$ cat config.mk
export PLATFORM = asap7
export DESIGN_NAME = plab5_mcore_net_resp_unpack_buf_flat
export DESIGN_NICKNAME = d
export VERILOG_FILES = /design/src/rtl/plab5_mcore_net_resp_unpack_buf_if.sv /design/src/rtl/plab5_mcore_net_resp_unpack_buf.sv /design/src/flat_wrapper.sv
export SDC_FILE = /design/constraint.sdc
export NUM_CORES = 1
export LEC_CHECK = 0
export BUFFER_PORTS_ARGS = -buffer_cell BUFx2_ASAP7_75t_R
export CELL_PAD_IN_SITES_DETAIL_PLACEMENT = 1
export CELL_PAD_IN_SITES_GLOBAL_PLACEMENT = 1
export CORE_MARGIN = 1
export CORE_UTILIZATION = 43
export CORNER = BC
export CTS_CLUSTER_SIZE = 16
export DETAILED_ROUTE_END_ITERATION = 16
export PLACE_DENSITY_LB_ADDON = 0.1
export SETUP_SLACK_MARGIN = 2.0
export SYNTH_ARGS = -nofsm -noshare
export SYNTH_HDL_FRONTEND = slang
export SYNTH_SLANG_ARGS = --single-unit
export TNS_END_PERCENT = 100
$ cat constraint.sdc
# times in ps, capacitances in fF
create_clock -name clk -period 229 [get_ports clk]
set_input_delay 45.8 -clock clk [delete_from_list [all_inputs] [get_ports clk]]
set_output_delay 45.8 -clock clk [all_outputs]
set_load 1 [all_outputs]
$ cat src/rtl/plab5_mcore_net_resp_unpack_buf_if.sv
// Core-side response port bundle: split network message in, memory response out.
// The environment side (network + core) is the master; the unpack buffer is the slave.
interface plab5_mcore_net_resp_unpack_buf_if #(
    parameter int p_mem_opaque_nbits  = 8,
    parameter int p_mem_data_nbits    = 32,
    parameter int p_net_opaque_nbits  = 4,
    parameter int p_net_srcdest_nbits = 3
);
    localparam int mcn = p_mem_opaque_nbits + 5;
    localparam int ncn = mcn + p_net_opaque_nbits + 2 * p_net_srcdest_nbits;

    // Handshake: a transfer happens on a rising clk edge where val && rdy;
    // rdy never depends on val, and val/payload hold until the transfer.
    logic                        in_domain;
    logic [ncn-1:0]              in_msg_control;
    logic [p_mem_data_nbits-1:0] in_msg_data;
    logic                        in_val;
    logic                        in_rdy;
    logic                        out_domain;
    logic [mcn-1:0]              out_msg_control;
    logic [p_mem_data_nbits-1:0] out_msg_data;
    logic                        out_val;
    logic                        out_rdy;

    modport master (
        output in_domain, in_msg_control, in_msg_data, in_val, out_rdy,
        input  in_rdy, out_domain, out_msg_control, out_msg_data, out_val
    );

    modport slave (
        input  in_domain, in_msg_control, in_msg_data, in_val, out_rdy,
        output in_rdy, out_domain, out_msg_control, out_msg_data, out_val
    );
endinterface

$ cat src/rtl/plab5_mcore_net_resp_unpack_buf.sv
// Strips the network header off memory responses, drops misrouted ones, and buffers the rest.
// Optional macro PLAB5_NET_RESP_MISROUTE_CNT_EN adds a saturating misroute_cnt output.
module plab5_mcore_net_resp_unpack_buf #(
    parameter int p_core_id           = 0,
    parameter int p_num_entries       = 2,
    parameter int p_mem_opaque_nbits  = 8,
    parameter int p_mem_data_nbits    = 32,
    parameter int p_net_opaque_nbits  = 4,
    parameter int p_net_srcdest_nbits = 3
) (
    input  logic clk,
    input  logic reset,
    plab5_mcore_net_resp_unpack_buf_if.slave bus,
    output logic err_misroute
`ifdef PLAB5_NET_RESP_MISROUTE_CNT_EN
    ,
    output logic [7:0] misroute_cnt
`endif
);
    localparam int mcn   = p_mem_opaque_nbits + 5;
    localparam int ns    = p_net_srcdest_nbits;
    localparam int ncn   = mcn + p_net_opaque_nbits + 2 * ns;
    localparam int md    = p_mem_data_nbits;
    localparam int ptr_w = $clog2(p_num_entries);
    localparam int cnt_w = ptr_w + 1;
    localparam logic [ns-1:0] core_id = ns'(p_core_id);

    logic [ptr_w-1:0] wr_ptr;
    logic [ptr_w-1:0] rd_ptr;
    logic [cnt_w-1:0] count;

    logic [mcn-1:0] ctrl_mem [p_num_entries];
    logic [md-1:0]  data_mem [p_num_entries];
    logic           dom_mem  [p_num_entries];

    logic [ns-1:0] dest;
    logic          full;
    logic          in_xfer;
    logic          route_ok;
    logic          enq;
    logic          deq;
    logic          misroute_evt;
    logic          unused_hdr;

    assign dest         = bus.in_msg_control[ncn-1 -: ns];
    assign full         = (count == cnt_w'(p_num_entries));
    assign bus.in_rdy   = !full;
    assign in_xfer      = bus.in_val && bus.in_rdy;
    assign route_ok     = (dest == core_id);
    assign enq          = in_xfer && route_ok;
    assign misroute_evt = in_xfer && !route_ok;
    assign deq          = bus.out_val && bus.out_rdy;

    // src and network opaque are discarded once the message is accepted.
    assign unused_hdr = ^bus.in_msg_control[ncn-ns-1:mcn];

    // Storage is not reset; stale entries are masked by out_val.
    always_ff @(posedge clk) begin
        if (enq) begin
            ctrl_mem[wr_ptr] <= bus.in_msg_control[mcn-1:0];
            data_mem[wr_ptr] <= bus.in_msg_data;
            dom_mem[wr_ptr]  <= bus.in_domain;
        end
    end

    always_ff @(posedge clk or posedge reset) begin
        if (reset) begin
            wr_ptr       <= '0;
            rd_ptr       <= '0;
            count        <= '0;
            err_misroute <= 1'b0;
        end else begin
            if (enq) begin
                wr_ptr <= wr_ptr + ptr_w'(1);
            end
            if (deq) begin
                rd_ptr <= rd_ptr + ptr_w'(1);
            end
            case ({enq, deq})
                2'b10:   count <= count + cnt_w'(1);
                2'b01:   count <= count - cnt_w'(1);
                default: count <= count;
            endcase
            err_misroute <= misroute_evt;
        end
    end

`ifdef PLAB5_NET_RESP_MISROUTE_CNT_EN
    // Counts on the same edge that raises err_misroute, so both are visible together.
    always_ff @(posedge clk or posedge reset) begin
        if (reset) begin
            misroute_cnt <= '0;
        end else if (misroute_evt && (misroute_cnt != 8'hFF)) begin
            misroute_cnt <= misroute_cnt + 8'd1;
        end
    end
`endif

    // Data and domain are zeroed when empty so high-domain data never leaks.
    assign bus.out_val         = (count != '0);
    assign bus.out_msg_control = ctrl_mem[rd_ptr];
    assign bus.out_msg_data    = bus.out_val ? data_mem[rd_ptr] : '0;
    assign bus.out_domain      = bus.out_val ? dom_mem[rd_ptr] : 1'b0;

endmodule

$ cat src/flat_wrapper.sv
// flat-port wrapper written by rule: the top's interface ports become plain ports
module plab5_mcore_net_resp_unpack_buf_flat 
#(
    parameter int p_core_id           = 0,
    parameter int p_num_entries       = 2,
    parameter int p_mem_opaque_nbits  = 8,
    parameter int p_mem_data_nbits    = 32,
    parameter int p_net_opaque_nbits  = 4,
    parameter int p_net_srcdest_nbits = 3
)
  (clk, reset, err_misroute, bus_in_domain, bus_in_msg_control, bus_in_msg_data, bus_in_val, bus_out_rdy, bus_in_rdy, bus_out_domain, bus_out_msg_control, bus_out_msg_data, bus_out_val);
  plab5_mcore_net_resp_unpack_buf_if #(.p_mem_opaque_nbits(p_mem_opaque_nbits), .p_mem_data_nbits(p_mem_data_nbits), .p_net_opaque_nbits(p_net_opaque_nbits), .p_net_srcdest_nbits(p_net_srcdest_nbits)) bus_i ();
  input  logic clk;
  input  logic reset;
  output logic err_misroute;
  input wire logic [$bits(bus_i.in_domain)-1:0] bus_in_domain;
  input wire logic [$bits(bus_i.in_msg_control)-1:0] bus_in_msg_control;
  input wire logic [$bits(bus_i.in_msg_data)-1:0] bus_in_msg_data;
  input wire logic [$bits(bus_i.in_val)-1:0] bus_in_val;
  input wire logic [$bits(bus_i.out_rdy)-1:0] bus_out_rdy;
  output wire logic [$bits(bus_i.in_rdy)-1:0] bus_in_rdy;
  output wire logic [$bits(bus_i.out_domain)-1:0] bus_out_domain;
  output wire logic [$bits(bus_i.out_msg_control)-1:0] bus_out_msg_control;
  output wire logic [$bits(bus_i.out_msg_data)-1:0] bus_out_msg_data;
  output wire logic [$bits(bus_i.out_val)-1:0] bus_out_val;
  assign bus_i.in_domain = bus_in_domain;
  assign bus_i.in_msg_control = bus_in_msg_control;
  assign bus_i.in_msg_data = bus_in_msg_data;
  assign bus_i.in_val = bus_in_val;
  assign bus_i.out_rdy = bus_out_rdy;
  assign bus_in_rdy = bus_i.in_rdy;
  assign bus_out_domain = bus_i.out_domain;
  assign bus_out_msg_control = bus_i.out_msg_control;
  assign bus_out_msg_data = bus_i.out_msg_data;
  assign bus_out_val = bus_i.out_val;
  plab5_mcore_net_resp_unpack_buf #(.p_core_id(p_core_id), .p_num_entries(p_num_entries), .p_mem_opaque_nbits(p_mem_opaque_nbits), .p_mem_data_nbits(p_mem_data_nbits), .p_net_opaque_nbits(p_net_opaque_nbits), .p_net_srcdest_nbits(p_net_srcdest_nbits)) u_core (.clk(clk), .reset(reset), .bus(bus_i), .err_misroute(err_misroute));
endmodule
**Word level (Yosys, flattened, before mapping)**

Memory sizes are Yosys's and may differ from the RTL's.
Index checks and enable logic that the tools add are counted.

- $add $sub $neg: 4
- Eq/ne operators: 3
- Multiplexer cells: 5
- Reduce and logical (&&, ||, !) cells: 9

Operators with widths:

| kind | count |
|---|---|
| $mux 32 | 1 |
| $eq 2x2->1 const B | 2 |
| $logic_and 1x1->1 | 4 |
| $pmux 2 s2 | 1 |
| $reduce_bool 2->1 | 2 |
| $logic_not 3->1 | 1 |
| $mux 1 | 3 |
| $add 1x1->1 const B | 2 |
| $add 2x1->2 const B | 1 |
| $eq 2x1->1 const B | 1 |
| $logic_not 1->1 | 2 |
| $sub 2x1->2 const B | 1 |

- Bits in registers: 5
- RAM bits: 92
- Input bits: 60
- Output and inout bits: 49
- Logic and storage cells: 28
- Memories: 3

Memory list:

| memory | words | width | read ports | clocked after memory_dff | wr ports | RTL line | RTL |
|---|---|---|---|---|---|---|---|
| u_core.data_mem | 2 | 32 | 1 | 0 | 1 | plab5_mcore_net_resp_unpack_buf.sv:33 | `logic [md-1:0] data_mem [p_num_entries];` |
| u_core.ctrl_mem | 2 | 13 | 1 | 0 | 1 | plab5_mcore_net_resp_unpack_buf.sv:32 | `logic [mcn-1:0] ctrl_mem [p_num_entries];` |
| u_core.dom_mem | 2 | 1 | 1 | 0 | 1 | plab5_mcore_net_resp_unpack_buf.sv:34 | `logic dom_mem [p_num_entries];` |

**Logic depth before layout (Yosys ltp)**

Gate-level depths: netlist of the first run.

- Depth in word-level cells: 6
- Depth in mapped cells: 6
- Mapped depth without buffers: 4

**Worst setup path after synthesis of the first run**

Ideal clock, no wire load.

- Path kind: register -> output
- Start: register u_core.rd_ptr
- End: output bus_out_msg_data[15]
- Arrival time: 131.9 ps
- Data required time: 183.2 ps
- Slack: 51.3 ps
- Cell stages (with the launch flop): 5
- Buffers on the path: 2
- Path through: DFFASRHQNx1 > BUFx2 > BUFx2 > NAND2x1 > OA211x2

- Word-level cells in the longest chain between the ends: 2

Ends and longest elaborated chain:

| element | RTL line | RTL |
|---|---|---|
| from (decl) | plab5_mcore_net_resp_unpack_buf.sv:29 | `logic [ptr_w-1:0] rd_ptr;` |
| from (signal assigned) | plab5_mcore_net_resp_unpack_buf.sv:77 | `rd_ptr <= rd_ptr + ptr_w'(1);` |
| $mem_v2 2x32 | - |  |
| $mux 32 | plab5_mcore_net_resp_unpack_buf.sv:102 | `assign bus.out_msg_data = bus.out_val ? data_mem[rd_ptr] : '0;` |
| to (decl) | flat_wrapper.sv:24 | `output wire logic [$bits(bus_i.out_msg_data)-1:0] bus_out_msg_data;` |

Every way passes these cells.

**Worst setup path in the final report of the first run**

- Start: register u_core.rd_ptr
- End: output bus_out_msg_data[27]

The elaborated chain is that of the path after synthesis.

==> key figures, run 1 <==
Power and ir drop
  – VDD IR max: 7370 uV
  – Reg power frac: 0.463
  – Net Sw Frac: 0.322
  – P_int: 0.00209 W
  – Pwr dens: 41200 mW/mm^2
  – Design Power: 0.00309 W
  – Static Leak: 46.7 nW
  – Net Switching: 0.000995 W
  – Clock share of power: 0.110
  – Combinational share of power: 0.427

Global route
  – Vias in the first global route: 4579
  – First-pass GRT wire length: 2.14 mm
  – All-Layer GR Usage: 0.0858
  – Congestion Overflow GR: 0
  – Largest net degree at the start of global routing: 42

Yosys
  – Largest family of logic cells by synthesized area: compound AO/OA/AOI/OAI gates
  – Simple logic cell fraction of the synthesized area: 0.215
  – FF+latch count, synth: 97
  – Post-synthesis adder-cell area fraction: 0
  – Top-area cell type share of the netlist area: 0.431
  – Yosys top cell by area: DFFHQNx1
  – XOR/XNOR Fraction of Synth Area: 0.00773
  – Mapped Area: 62.3 um^2
  – Sequential share of the synthesized area: 0.461
  – Ys flop type: DFFHQNx1
  – Post-Synthesis Cells: 483
  – Area contributors post-synth: DFFHQNx1 43%, AO21x1 10%, AND3x1 6.6%
  – Post-synthesis cell type count: 25
  – Yosys Warn Count: 1
  – Syn Area/Cell: 0.129 um^2
  – Async SR Flop Fraction: 0.0515
  – Compound-Gate Fraction of Synth Area: 0.224

Finish
  – P&R area growth vs syn: 20.3%
  – Cell area after layout: 74.9 um^2
  – # diodes: 0
  – Ratio of cells with drive above 1 in the final layout: 0.380
  – Final Net Count: 643

Route
  – Post-route ant nets: 0
  – M3 wire len: 651 um
  – Drt wl/cell: 2.05 um
  – Final wirelength: 1.38 mm
  – Detail Route M4 WL: 88 um
  – Initial DRC count: 44
  – Routed vias: 4524
  – DRT Pass-1 Iters: 3
  – M2 WL: 585 um
  – DR vias/cell: 6.70
  – Post-route DRC violation count: 0

Setup path
  – CP required: 183 ps
  – R2r setup slk: 23 ps
  – Critical path fanouts, max: 16
  – Data arrival, critical path: 186 ps
  – Critical Path End Type: output port
  – Crit-path max cell delay: 44 ps
  – Crit Path Class: reg2out
  – Crit path cell chain: BUFx6f, BUFx16f, NAND2x1, OA211x2, BUFx3
  – Start of the worst register-to-register path: u_core.count[0]
  – CP startpoint kind: register
  – Crit path buffers/inverters: 3
  – Reg2Reg Depth: 6
  – CP Depth: 5
  – CP endpoint: bus_out_msg_data[27]
  – Top delay family on crit path: buffers and inverters
  – R2r endpoint: u_core.data_mem[0][3]
  – Slowest CP cell: DFFASRHQNx1
  – Worst setup startpoint: u_core.rd_ptr

Min path
  – HP Class: in2reg

Timing
  – Final setup vio count: 22
  – Max Slew Vio Count: 0
  – Fmax: 4320 MHz
  – Post-route clock period utilization: 1.01
  – Slew at the pin closest to its max-slew limit: 94.1 ps
  – Final hold viol count: 0
  – Worst setup slack after layout: -2.48 ps
  – RSZ-0062 raised after global routing: true
  – Clock Skew: 3.34 ps
  – Final Critical Period: 231 ps
  – Slew HR: 0.706

Clock network
  – Worst-skew pair later-pin latency: 49 ps
  – CTS Sinks: 97
  – CTS tree: done
  – Total CTS buffers: 9
  – Clock buffer depth: 2
  – Clock transition at the registers of the reported paths: 20 ps
  – Root buffer cell: BUFx4
  – CTS H-tree depth: 3

Placement
  – Final HPWL DP: 862 um
  – DP Area: 70.7 um^2
  – Final GP Congestion: 0.535
  – Port Buffers: 101
  – Pre-CTS setup slack: 32.5 ps

Floorplan
  – Ports: 109
  – Starting Density: 0.437
  – Core Region: 142 um^2
  – Die area: 197 um^2
  – Die W: 14.0 um
  – Chip Height: 14.0 um
  – Cell row count: 44

Run status
  – Failing checks: negative setup slack
  – Outcome: finished, violations left

Flow run
  – Max cap viols: 0
==> worst min-delay path by stage <==
stage,startpoint,slack [ps],depth (start not counted),end
5_1_grt,bus_in_msg_data[30],7,2,u_core.data_mem[0][30]
6_report,bus_in_msg_control[12],9,2,u_core.ctrl_mem[0][12]
3_3_place_gp,u_core.data_mem[1][27],44,2,u_core.data_mem[1][27]
4_1_cts,bus_in_msg_data[27],8,2,u_core.data_mem[0][27]
2_1_floorplan,u_core.data_mem[1][0],43,2,u_core.data_mem[1][0]
3_5_place_dp,u_core.data_mem[1][1],44,2,u_core.data_mem[1][1]
==> placed cells by master, fill, tap and decap left out, types with 2 or more instances in the layout <==
cell type	netlist	routed
BUFx3	9	42
OA211x2	35	35
AO21x2	20	20
BUFx4	0	9
NOR2x1	46	46
AO21x1	73	73
NAND2x2	1	10
XNOR2x2	2	2
INVx1	54	54
AND2x2	3	3
BUFx4f	0	3
NAND2x1	47	38
OA21x2	13	13
TIEHIx1	1	5
AND3x1	47	47
DFFASRHQNx1	5	5
DFFHQNx1	92	92
BUFx2	25	73
BUFx16f	0	3
BUFx6f	1	5
==> power by group through the flow <==
| stage | Sequential (W) | Clock (W) | Combinational, W |
|---|---|---|---|
| 2_1_floorplan | 0.00143 | 0 | 0.000953 |
| 6_report | 0.00143 | 0.000340 | 0.00132 |
| 3_3_place_gp | 0.00144 | 0 | 0.00115 |
| 3_5_place_dp | 0.00145 | 0 | 0.00116 |
| 5_1_grt | 0.00145 | 0.000362 | 0.00139 |
| 4_1_cts | 0.00142 | 0.000346 | 0.00127 |
==> timing repair <==
action                     in CTS  in global routing
pin swaps                      20                 12
hold buffers                    1                  0
hold endpoints to repair        5                  0
setup endpoints to repair      45                 42
gates resized for setup        41                 11
setup buffers                   3                  0
gates cloned                    2                  2
==> synth_stat cells, drive strengths merged, types with 3 or more instances <==
cell / n
AND2: 3
AND3: 47
AO21: 93
BUF: 37
DFFASRHQN: 5
DFFHQN: 92
INV: 54
NAND2: 48
NOR2: 46
OA21: 13
OA211: 35
==> flip-flops by register name, indices dropped and copies added (netlist names) <==
| register | flops |
|---|---|
| u_core.ctrl_mem | 26 |
| u_core.err_misroute | 1 |
| u_core.dom_mem | 2 |
| u_core.rd_ptr | 1 |
| u_core.count | 2 |
| u_core.wr_ptr | 1 |
| u_core.data_mem | 64 |
==> cell type report <==
| cell class | count | area, um^2 |
|---|---|---|
| sequential | 97 | 28.7 |
| clock buffer | 15 | 1.44 |
| timing repair buffer | 122 | 11.2 |
| inverter | 54 | 2.36 |
| tap | 88 | 2.57 |
| multi-input combinational | 294 | 28.4 |
| tie | 5 | 0.219 |
| fill | 1000 | 67.5 |
==> worst register-to-register path, stage delays in order (launching register included) <==
cell and delay (ps):
DFFASRHQNx1 47, BUFx3 17, INVx1 12, OA211x2 38, BUFx6f 28, NOR2x1 42, AO21x1 14
==> cells by family after synthesis <==
| group | after synthesis |
|---|---|
| and+or+nand+nor | 149 |
| AOI/OAI and AO/OA | 142 |
| DFF | 97 |
| buffers and inverters | 91 |
| xor gates and xnor gates | 3 |
| other | 1 |
==> layer usage <==
layer  track usage  part of all wire  up-vias
M7               0                 0        -
M6               0                 0        0
M5          0.0331             0.041        0
M4          0.0254             0.064       67
M3           0.171              0.47      217
M2           0.189              0.42     2454
M1               -                 -     1786
==> stage by stage <==
step	instances	TNS, ps	hold slack, ps	util
global placement	652	0	44.4	0.497
finish	675	-25.9	9.47	0.526
detailed placement	652	0	44.5	0.497
CTS	673	-27.9	7.73	0.519
global route	675	-219	6.70	0.526
floorplan	487	0	43.4	-
(Power assumes the default switching activity.)
==> run 2: changes to the inputs <==
--- a/config.mk
+++ b/config.mk
@@ -9,7 +9,7 @@
 export CELL_PAD_IN_SITES_DETAIL_PLACEMENT = 1
 export CELL_PAD_IN_SITES_GLOBAL_PLACEMENT = 1
 export CORE_MARGIN = 1
-export CORE_UTILIZATION = 43
+export CORE_UTILIZATION = 46
 export CORNER = BC
 export CTS_CLUSTER_SIZE = 16
 export DETAILED_ROUTE_END_ITERATION = 16
==> constraint.sdc (replaced) <==
# times in ps, capacitances in fF
create_clock -name clk -period 290 [get_ports clk]
set_input_delay 58 -clock clk [delete_from_list [all_inputs] [get_ports clk]]
set_output_delay 58 -clock clk [all_outputs]
set_load 1 [all_outputs]
==> run 2 against run 1 <==
The flow still finishes with violations (negative setup slack). Combinational power down 31%. Routed wire length decreased by 8.1%. Register-to-register slack gained 57 ps. Flip-flop and latch count stayed put. First-iteration DRC count up 140%. Critical path depth is 1 lower. Largest cell class unchanged.
==> key figures, run 2 (synthesis gave the netlist of run 1 again) <==
Setup path
  – Crit-path max cell delay: 48 ps (was 44 ps)
  – CP required: 232 ps (was 183 ps)
  – R2r setup slk: 80 ps (was 23 ps)
  – Start of the worst register-to-register path: u_core.count[0] (unchanged)
  – Critical path fanouts, max: 82 (was 16)
  – Crit Path Class: reg2out (unchanged)
  – Data arrival, critical path: 233 ps (was 186 ps)
  – Critical Path End Type: output port (unchanged)
  – Crit path cell chain: BUFx6f, NAND2x1, OA21x2, BUFx2 (was BUFx6f, BUFx16f, NAND2x1, OA211x2, BUFx3)
  – Reg2Reg Depth: 5 (was 6)
  – CP startpoint kind: register (unchanged)
  – Crit path buffers/inverters: 2 (was 3)
  – Top delay family on crit path: flip-flops (was buffers and inverters)
  – R2r endpoint: u_core.data_mem[1][4] (was u_core.data_mem[0][3])
  – Slowest CP cell: DFFASRHQNx1 (unchanged)

Floorplan
  – Die W: 13.6 um (was 14.0 um)
  – Core Region: 131 um^2 (was 142 um^2)
  – Cell row count: 42 (was 44)
  – Ports: 109 (unchanged)
  – Starting Density: 0.475 (was 0.437)
  – Chip Height: 13.6 um (was 14.0 um)
  – Die area: 186 um^2 (was 197 um^2)

Route
  – DRT Pass-1 Iters: 4 (was 3)
  – Drt wl/cell: 1.92 um (was 2.05 um)
  – Final wirelength: 1.27 mm (was 1.38 mm)
  – Initial DRC count: 105 (was 44)
  – Post-route DRC violation count: 0 (unchanged)
  – Post-route ant nets: 0 (unchanged)
  – Routed vias: 4411 (was 4524)
  – DR vias/cell: 6.67 (was 6.70)

Clock network
  – CTS Sinks: 97 (unchanged)
  – CTS tree: done (unchanged)
  – Clock buffer depth: 2 (unchanged)
  – # hold bufs at CTS: 0 (was 1)
  – Postcts setup bufs: 0 (was 3)
  – Root buffer cell: BUFx4 (unchanged)
  – CTS H-tree depth: 3 (unchanged)
  – Worst-skew pair later-pin latency: 49 ps (about the same)
  – Clock transition at the registers of the reported paths: 20 ps (about the same)
  – PostCTS Resize Cnt: 0 (was 41)
  – Total CTS buffers: 9 (unchanged)

Timing
  – Max Slew Vio Count: 0 (unchanged)
  – Final setup vio count: 7 (was 22)
  – Worst setup slack after layout: -1.46 ps (was -2.48 ps)
  – Fmax: 3430 MHz
  – Hold slack: 10.1 ps (was 9.47 ps)
  – Final Critical Period: 291 ps
  – Final hold viol count: 0 (unchanged)
  – RSZ-0062 raised after global routing: false (was true)
  – Slew at the pin closest to its max-slew limit: 158 ps (was 94.1 ps)
  – Slew HR: 0.507 (was 0.706)
  – Post-route clock period utilization: 1.01
  – Clock Skew: 3.37 ps (was 3.34 ps)

Finish
  – Commonest non-fill, non-tap cell in the layout: BUFx2 (was DFFHQNx1)
  – Ratio of cells with drive above 1 in the final layout: 0.354 (was 0.380)
  – Core Util, Final: 0.547 (was 0.526)
  – Regs by FF count: u_core.data_mem (64), u_core.ctrl_mem (26) (unchanged)
  – Fillers: 958 (was 1000)
  – Most flops, register: u_core.data_mem (unchanged)
  – Commonest cells after routing, fill and taps aside: 104 x BUFx2, 92 x DFFHQNx1, 73 x AO21x1 (was 92 x DFFHQNx1, 73 x AO21x1, 73 x BUFx2)
  – P&R area growth vs syn: 15.1% (was 20.3%)
  – # diodes: 0 (unchanged)
  – Cell area after layout: 71.6 um^2 (was 74.9 um^2)
  – Max FFs per register: 64 (unchanged)
  – Final Net Count: 632 (was 643)

Placement
  – Final HPWL DP: 836 um (was 862 um)
  – DP Area: 70.1 um^2 (was 70.7 um^2)
  – Pre-CTS setup slack: 65.1 ps (was 32.5 ps)
  – Port Buffers: 101 (unchanged)
  – Final GP Congestion: 0.534 (was 0.535)

Run status
  – Outcome: finished, violations left (unchanged)
  – Failing checks: negative setup slack (unchanged)

Global route
  – Congestion Overflow GR: 0 (unchanged)
  – All-Layer GR Usage: 0.0883 (was 0.0858)
  – First-pass GRT wire length: 2.08 mm (was 2.14 mm)
  – Largest net degree at the start of global routing: 83 (was 42)
  – Vias in the first global route: 4526 (was 4579)

Flow run
  – Max cap viols: 0 (unchanged)

Min path
  – HP Class: in2async (was in2reg)

Power and ir drop
  – VDD IR max: 8750 uV (was 7370 uV)
  – Pwr dens: 32100 mW/mm^2 (was 41200 mW/mm^2)
  – Static Leak: 42.8 nW (was 46.7 nW)
  – Design Power: 0.00230 W (was 0.00309 W)
-- run 2: per-layer routing --
metal  routed length [um]  up-vias  GRT usage  share of wire
M7                      0        -          0              0
M6                      0        2          0              0
M5                     61        2     0.0375          0.048
M4                    101       66     0.0297          0.079
M3                    594      193      0.168           0.47
M2                    513     2383      0.198           0.40
M1                      -     1765          -              -
-- run 2: per-stage QoR --
stage | setup TNS (ps) | std cells
floorplan | 0 | 487
global placement | 0 | 645
detailed placement | 0 | 645
CTS | 0 | 661
global route | 0 | 661
finish | -4.02 | 661
-- run 2: how the worst max path moves through the flow --
stage                                   to  slack [ps]              startpoint  cells past startpoint
floorplan             bus_out_msg_data[15]         100           u_core.rd_ptr                      4
global placement    u_core.data_mem[1][10]          67  bus_in_msg_control[21]                      6
detailed placement  u_core.data_mem[1][17]          65  bus_in_msg_control[21]                      6
CTS                    bus_out_msg_data[1]          17         u_core.count[1]                      4
global route           bus_out_msg_data[9]           9         u_core.count[1]                      4
finish              bus_out_msg_control[7]          -1           u_core.rd_ptr                      4
-- run 2: cell type report --
class | instances | area [um^2] | area share
clock buffer | 14 | 1.37 | 0.0191
clock inverter | 2 | 0.146 | 0.00204
inverter | 54 | 2.36 | 0.0330
multi-input combinational | 294 | 27.8 | 0.389
sequential | 97 | 28.7 | 0.401
tap | 84 | 2.45 | 0.0342
tie | 5 | 0.219 | 0.00305
timing repair buffer | 111 | 8.53 | 0.119
-- run 2: power breakdown --
| group | leakage, nW | total [W] | switching, W | internal, W |
|---|---|---|---|---|
| combinational | 26.9 | 0.000907 | 0.000424 | 0.000483 |
| sequential | 14.8 | 0.00112 | 0.000150 | 0.000969 |
| clock | 1.09 | 0.000272 | 0.000164 | 0.000108 |
-- run 2: worst register-to-register path, stage by stage (launching register included) --
cell	delay (ps)
DFFASRHQNx1	53
INVx1	21
OA211x2	28
BUFx3	46
AND3x1	43
AO21x2	13
==> run 3: changes to the inputs <==
--- a/config.mk
+++ b/config.mk
@@ -6,14 +6,12 @@
 export NUM_CORES = 1
 export LEC_CHECK = 0
 export BUFFER_PORTS_ARGS = -buffer_cell BUFx2_ASAP7_75t_R
-export CELL_PAD_IN_SITES_DETAIL_PLACEMENT = 1
-export CELL_PAD_IN_SITES_GLOBAL_PLACEMENT = 1
 export CORE_MARGIN = 1
-export CORE_UTILIZATION = 46
+export CORE_UTILIZATION = 55
 export CORNER = BC
 export CTS_CLUSTER_SIZE = 16
 export DETAILED_ROUTE_END_ITERATION = 16
-export PLACE_DENSITY_LB_ADDON = 0.1
+export PLACE_DENSITY = 0.82
 export SETUP_SLACK_MARGIN = 2.0
 export SYNTH_ARGS = -nofsm -noshare
 export SYNTH_HDL_FRONTEND = slang
==> constraint.sdc (replaced) <==
# times in ps, capacitances in fF
create_clock -name clk -period 300 [get_ports clk]
set_input_delay 60 -clock clk [delete_from_list [all_inputs] [get_ports clk]]
set_output_delay 60 -clock clk [all_outputs]
set_load 1 [all_outputs]
==> run 3 against run 2 <==
The run now ends clean. First-iteration DRC count grew 3.8%. Register-to-register slack better by 13 ps. Clock skew rose by 0.77 ps. Largest cell class unchanged. Largest power group unchanged.
==> key figures, run 3 (synthesis gave the netlist of run 1 again) <==
Route
  – M3 wire len: 597 um (was 594 um)
  – Detail Route M4 WL: 93 um (was 101 um)
  – Post-route ant nets: 0 (unchanged)
  – Final wirelength: 1.20 mm (was 1.27 mm)
  – Routed vias: 4444 (was 4411)
  – Drt wl/cell: 1.83 um (was 1.92 um)
  – Initial DRC count: 109 (was 105)
  – M2 WL: 454 um (was 513 um)
  – DRT Pass-1 Iters: 4 (unchanged)
  – Post-route DRC violation count: 0 (unchanged)
  – DR vias/cell: 6.77 (was 6.67)

Placement
  – Port Buffers: 101 (unchanged)
  – Final GP Congestion: 0.529 (was 0.534)
  – Final HPWL DP: 787 um (was 836 um)

Setup path
  – Crit Path Class: reg2out (unchanged)
  – Slowest CP cell: DFFASRHQNx1 (unchanged)
  – Critical Path End Type: output port (unchanged)
  – Crit-path max cell delay: 50 ps (was 48 ps)
  – Data arrival, critical path: 205 ps (was 233 ps)
  – Crit path cell chain: BUFx6f, NAND2x1, OA211x2, BUFx2 (was BUFx6f, NAND2x1, OA21x2, BUFx2)
  – Critical path fanouts, max: 61 (was 82)
  – CP startpoint kind: register (unchanged)
  – CP required: 240 ps (was 232 ps)

Floorplan
  – Starting Density: 0.559 (was 0.475)
  – Chip Height: 12.6 um (was 13.6 um)
  – Cell row count: 39 (was 42)
  – Core Region: 111 um^2 (was 131 um^2)
  – Ports: 109 (unchanged)
  – Die area: 160 um^2 (was 186 um^2)
  – Die W: 12.6 um (was 13.6 um)

Finish
  – Ratio of cells with drive above 1 in the final layout: 0.355 (was 0.354)
  – Core Util, Final: 0.642 (was 0.547)
  – Most flops, register: u_core.data_mem (unchanged)
  – Final Net Count: 633 (was 632)
  – Commonest cells after routing, fill and taps aside: 112 x BUFx2, 92 x DFFHQNx1, 73 x AO21x1 (was 104 x BUFx2, 92 x DFFHQNx1, 73 x AO21x1)
  – Regs by FF count: u_core.data_mem (64), u_core.ctrl_mem (26) (unchanged)
  – # diodes: 0 (unchanged)
  – P&R area growth vs syn: 14.9% (was 15.1%)
  – Commonest non-fill, non-tap cell in the layout: BUFx2 (unchanged)
  – Max FFs per register: 64 (unchanged)

Timing
  – Post-route clock period utilization: 0.883
  – Final hold viol count: 0 (unchanged)
  – Fmax: 3780 MHz
  – Final Critical Period: 265 ps
  – Final setup vio count: 0 (was 7)
  – TNS Setup: 0 ps (was -4.02 ps)
  – Max Slew Vio Count: 0 (unchanged)
  – Clock Skew: 4.13 ps (was 3.37 ps)
  – Slew at the pin closest to its max-slew limit: 96.7 ps (was 158 ps)
  – Slew HR: 0.698 (was 0.507)
  – RSZ-0062 raised after global routing: false (unchanged)

Clock network
  – Clock transition at the registers of the reported paths: 31 ps (was 20 ps)
  – Root buffer cell: BUFx2 (was BUFx4)
  – Clock buffer depth: 2 (unchanged)
  – Postcts setup bufs: 0 (unchanged)
  – Total CTS buffers: 9 (unchanged)
  – Worst-skew pair later-pin latency: 48 ps (was 49 ps)
  – PostCTS Resize Cnt: 0 (unchanged)
  – CTS Sinks: 97 (unchanged)
  – # hold bufs at CTS: 0 (unchanged)
  – CTS H-tree depth: 3 (unchanged)
  – CTS tree: done (unchanged)

Global route
  – First-pass GRT wire length: 1.96 mm (was 2.08 mm)
  – Congestion Overflow GR: 0 (unchanged)
  – Largest net degree at the start of global routing: 62 (was 83)
  – All-Layer GR Usage: 0.0921 (was 0.0883)
  – Vias in the first global route: 4465 (was 4526)

Power and ir drop
  – Static Leak: 42.9 nW (was 42.8 nW)
  – Pwr dens: 30900 mW/mm^2 (was 32100 mW/mm^2)
  – VDD IR max: 11400 uV (was 8750 uV)
  – Design Power: 0.00221 W (was 0.00230 W)

Min path
  – HP Class: in2async (unchanged)

Flow run
  – Max cap viols: 0 (unchanged)

Run status
  – Outcome: finished, final reports clean (was finished, violations left)
-- run 3: power by group --
part	switching (W)	internal [W]	leakage (nW)	total [W]
sequential	0.000145	0.000933	14.8	0.00108
combinational	0.000410	0.000458	26.9	0.000869
clock	0.000156	0.000112	1.15	0.000267
-- run 3: layout make-up --
class | count | area, um^2
Clock inverter | 1 | 0.0729
Tap cell | 78 | 2.27
Clock buffer | 15 | 1.49
Tie cell | 5 | 0.219
Inverter | 54 | 2.36
Fill cell | 594 | 39.9
Sequential cell | 97 | 28.7
Multi-Input combinational cell | 294 | 27.8
Timing Repair Buffer | 112 | 8.56
-- run 3: critical path: cells and delay by family, from the launching register on --
family	cells	cell delay, ps
DFF	1	50
AOI/OAI and AO/OA	1	21
and+or+nand+nor	1	21
buffers and inverters	2	47
-- run 3: worst paths after layout --
| check | from | endpoint | slack (ps) | cells after the start |
|---|---|---|---|---|
| worst max-delay path | u_core.rd_ptr | bus_out_msg_data[7] | 35 | 4 |
| worst min-delay path | reset | u_core.err_misroute | 9 | 2 |
| worst max register to register | u_core.count[0] | u_core.data_mem[1][16] | 93 | 5 |
| worst min register to register | u_core.data_mem[1][25] | u_core.data_mem[1][25] | 46 | 2 |
| max in group asynchronous | reset | u_core.wr_ptr | 277 | 2 |
| min in group clk | bus_in_msg_control[7] | u_core.ctrl_mem[0][7] | 22 | 2 |
-- run 3: layer usage --
layer	track usage	share of wire	vias up
M1	-	-	1768
M2	0.203	0.38	2364
M3	0.184	0.50	242
M4	0.0252	0.077	70
M5	0.0385	0.047	0
M6	0	0	0
M7	0	0	-
-- run 3: per-stage QoR --
stage | instance area, um^2 | worst slack, ps | hold slack (ps) | instances
floorplan | 62.4 | 108 | 43.4 | 487
global placement | 70.0 | 73.2 | 44.2 | 640
detailed placement | 70.0 | 72.2 | 44.2 | 640
CTS | 71.5 | 40.3 | 7.36 | 656
global route | 71.5 | 29.3 | 5.31 | 656
finish | 71.5 | 35.1 | 9.38 | 656
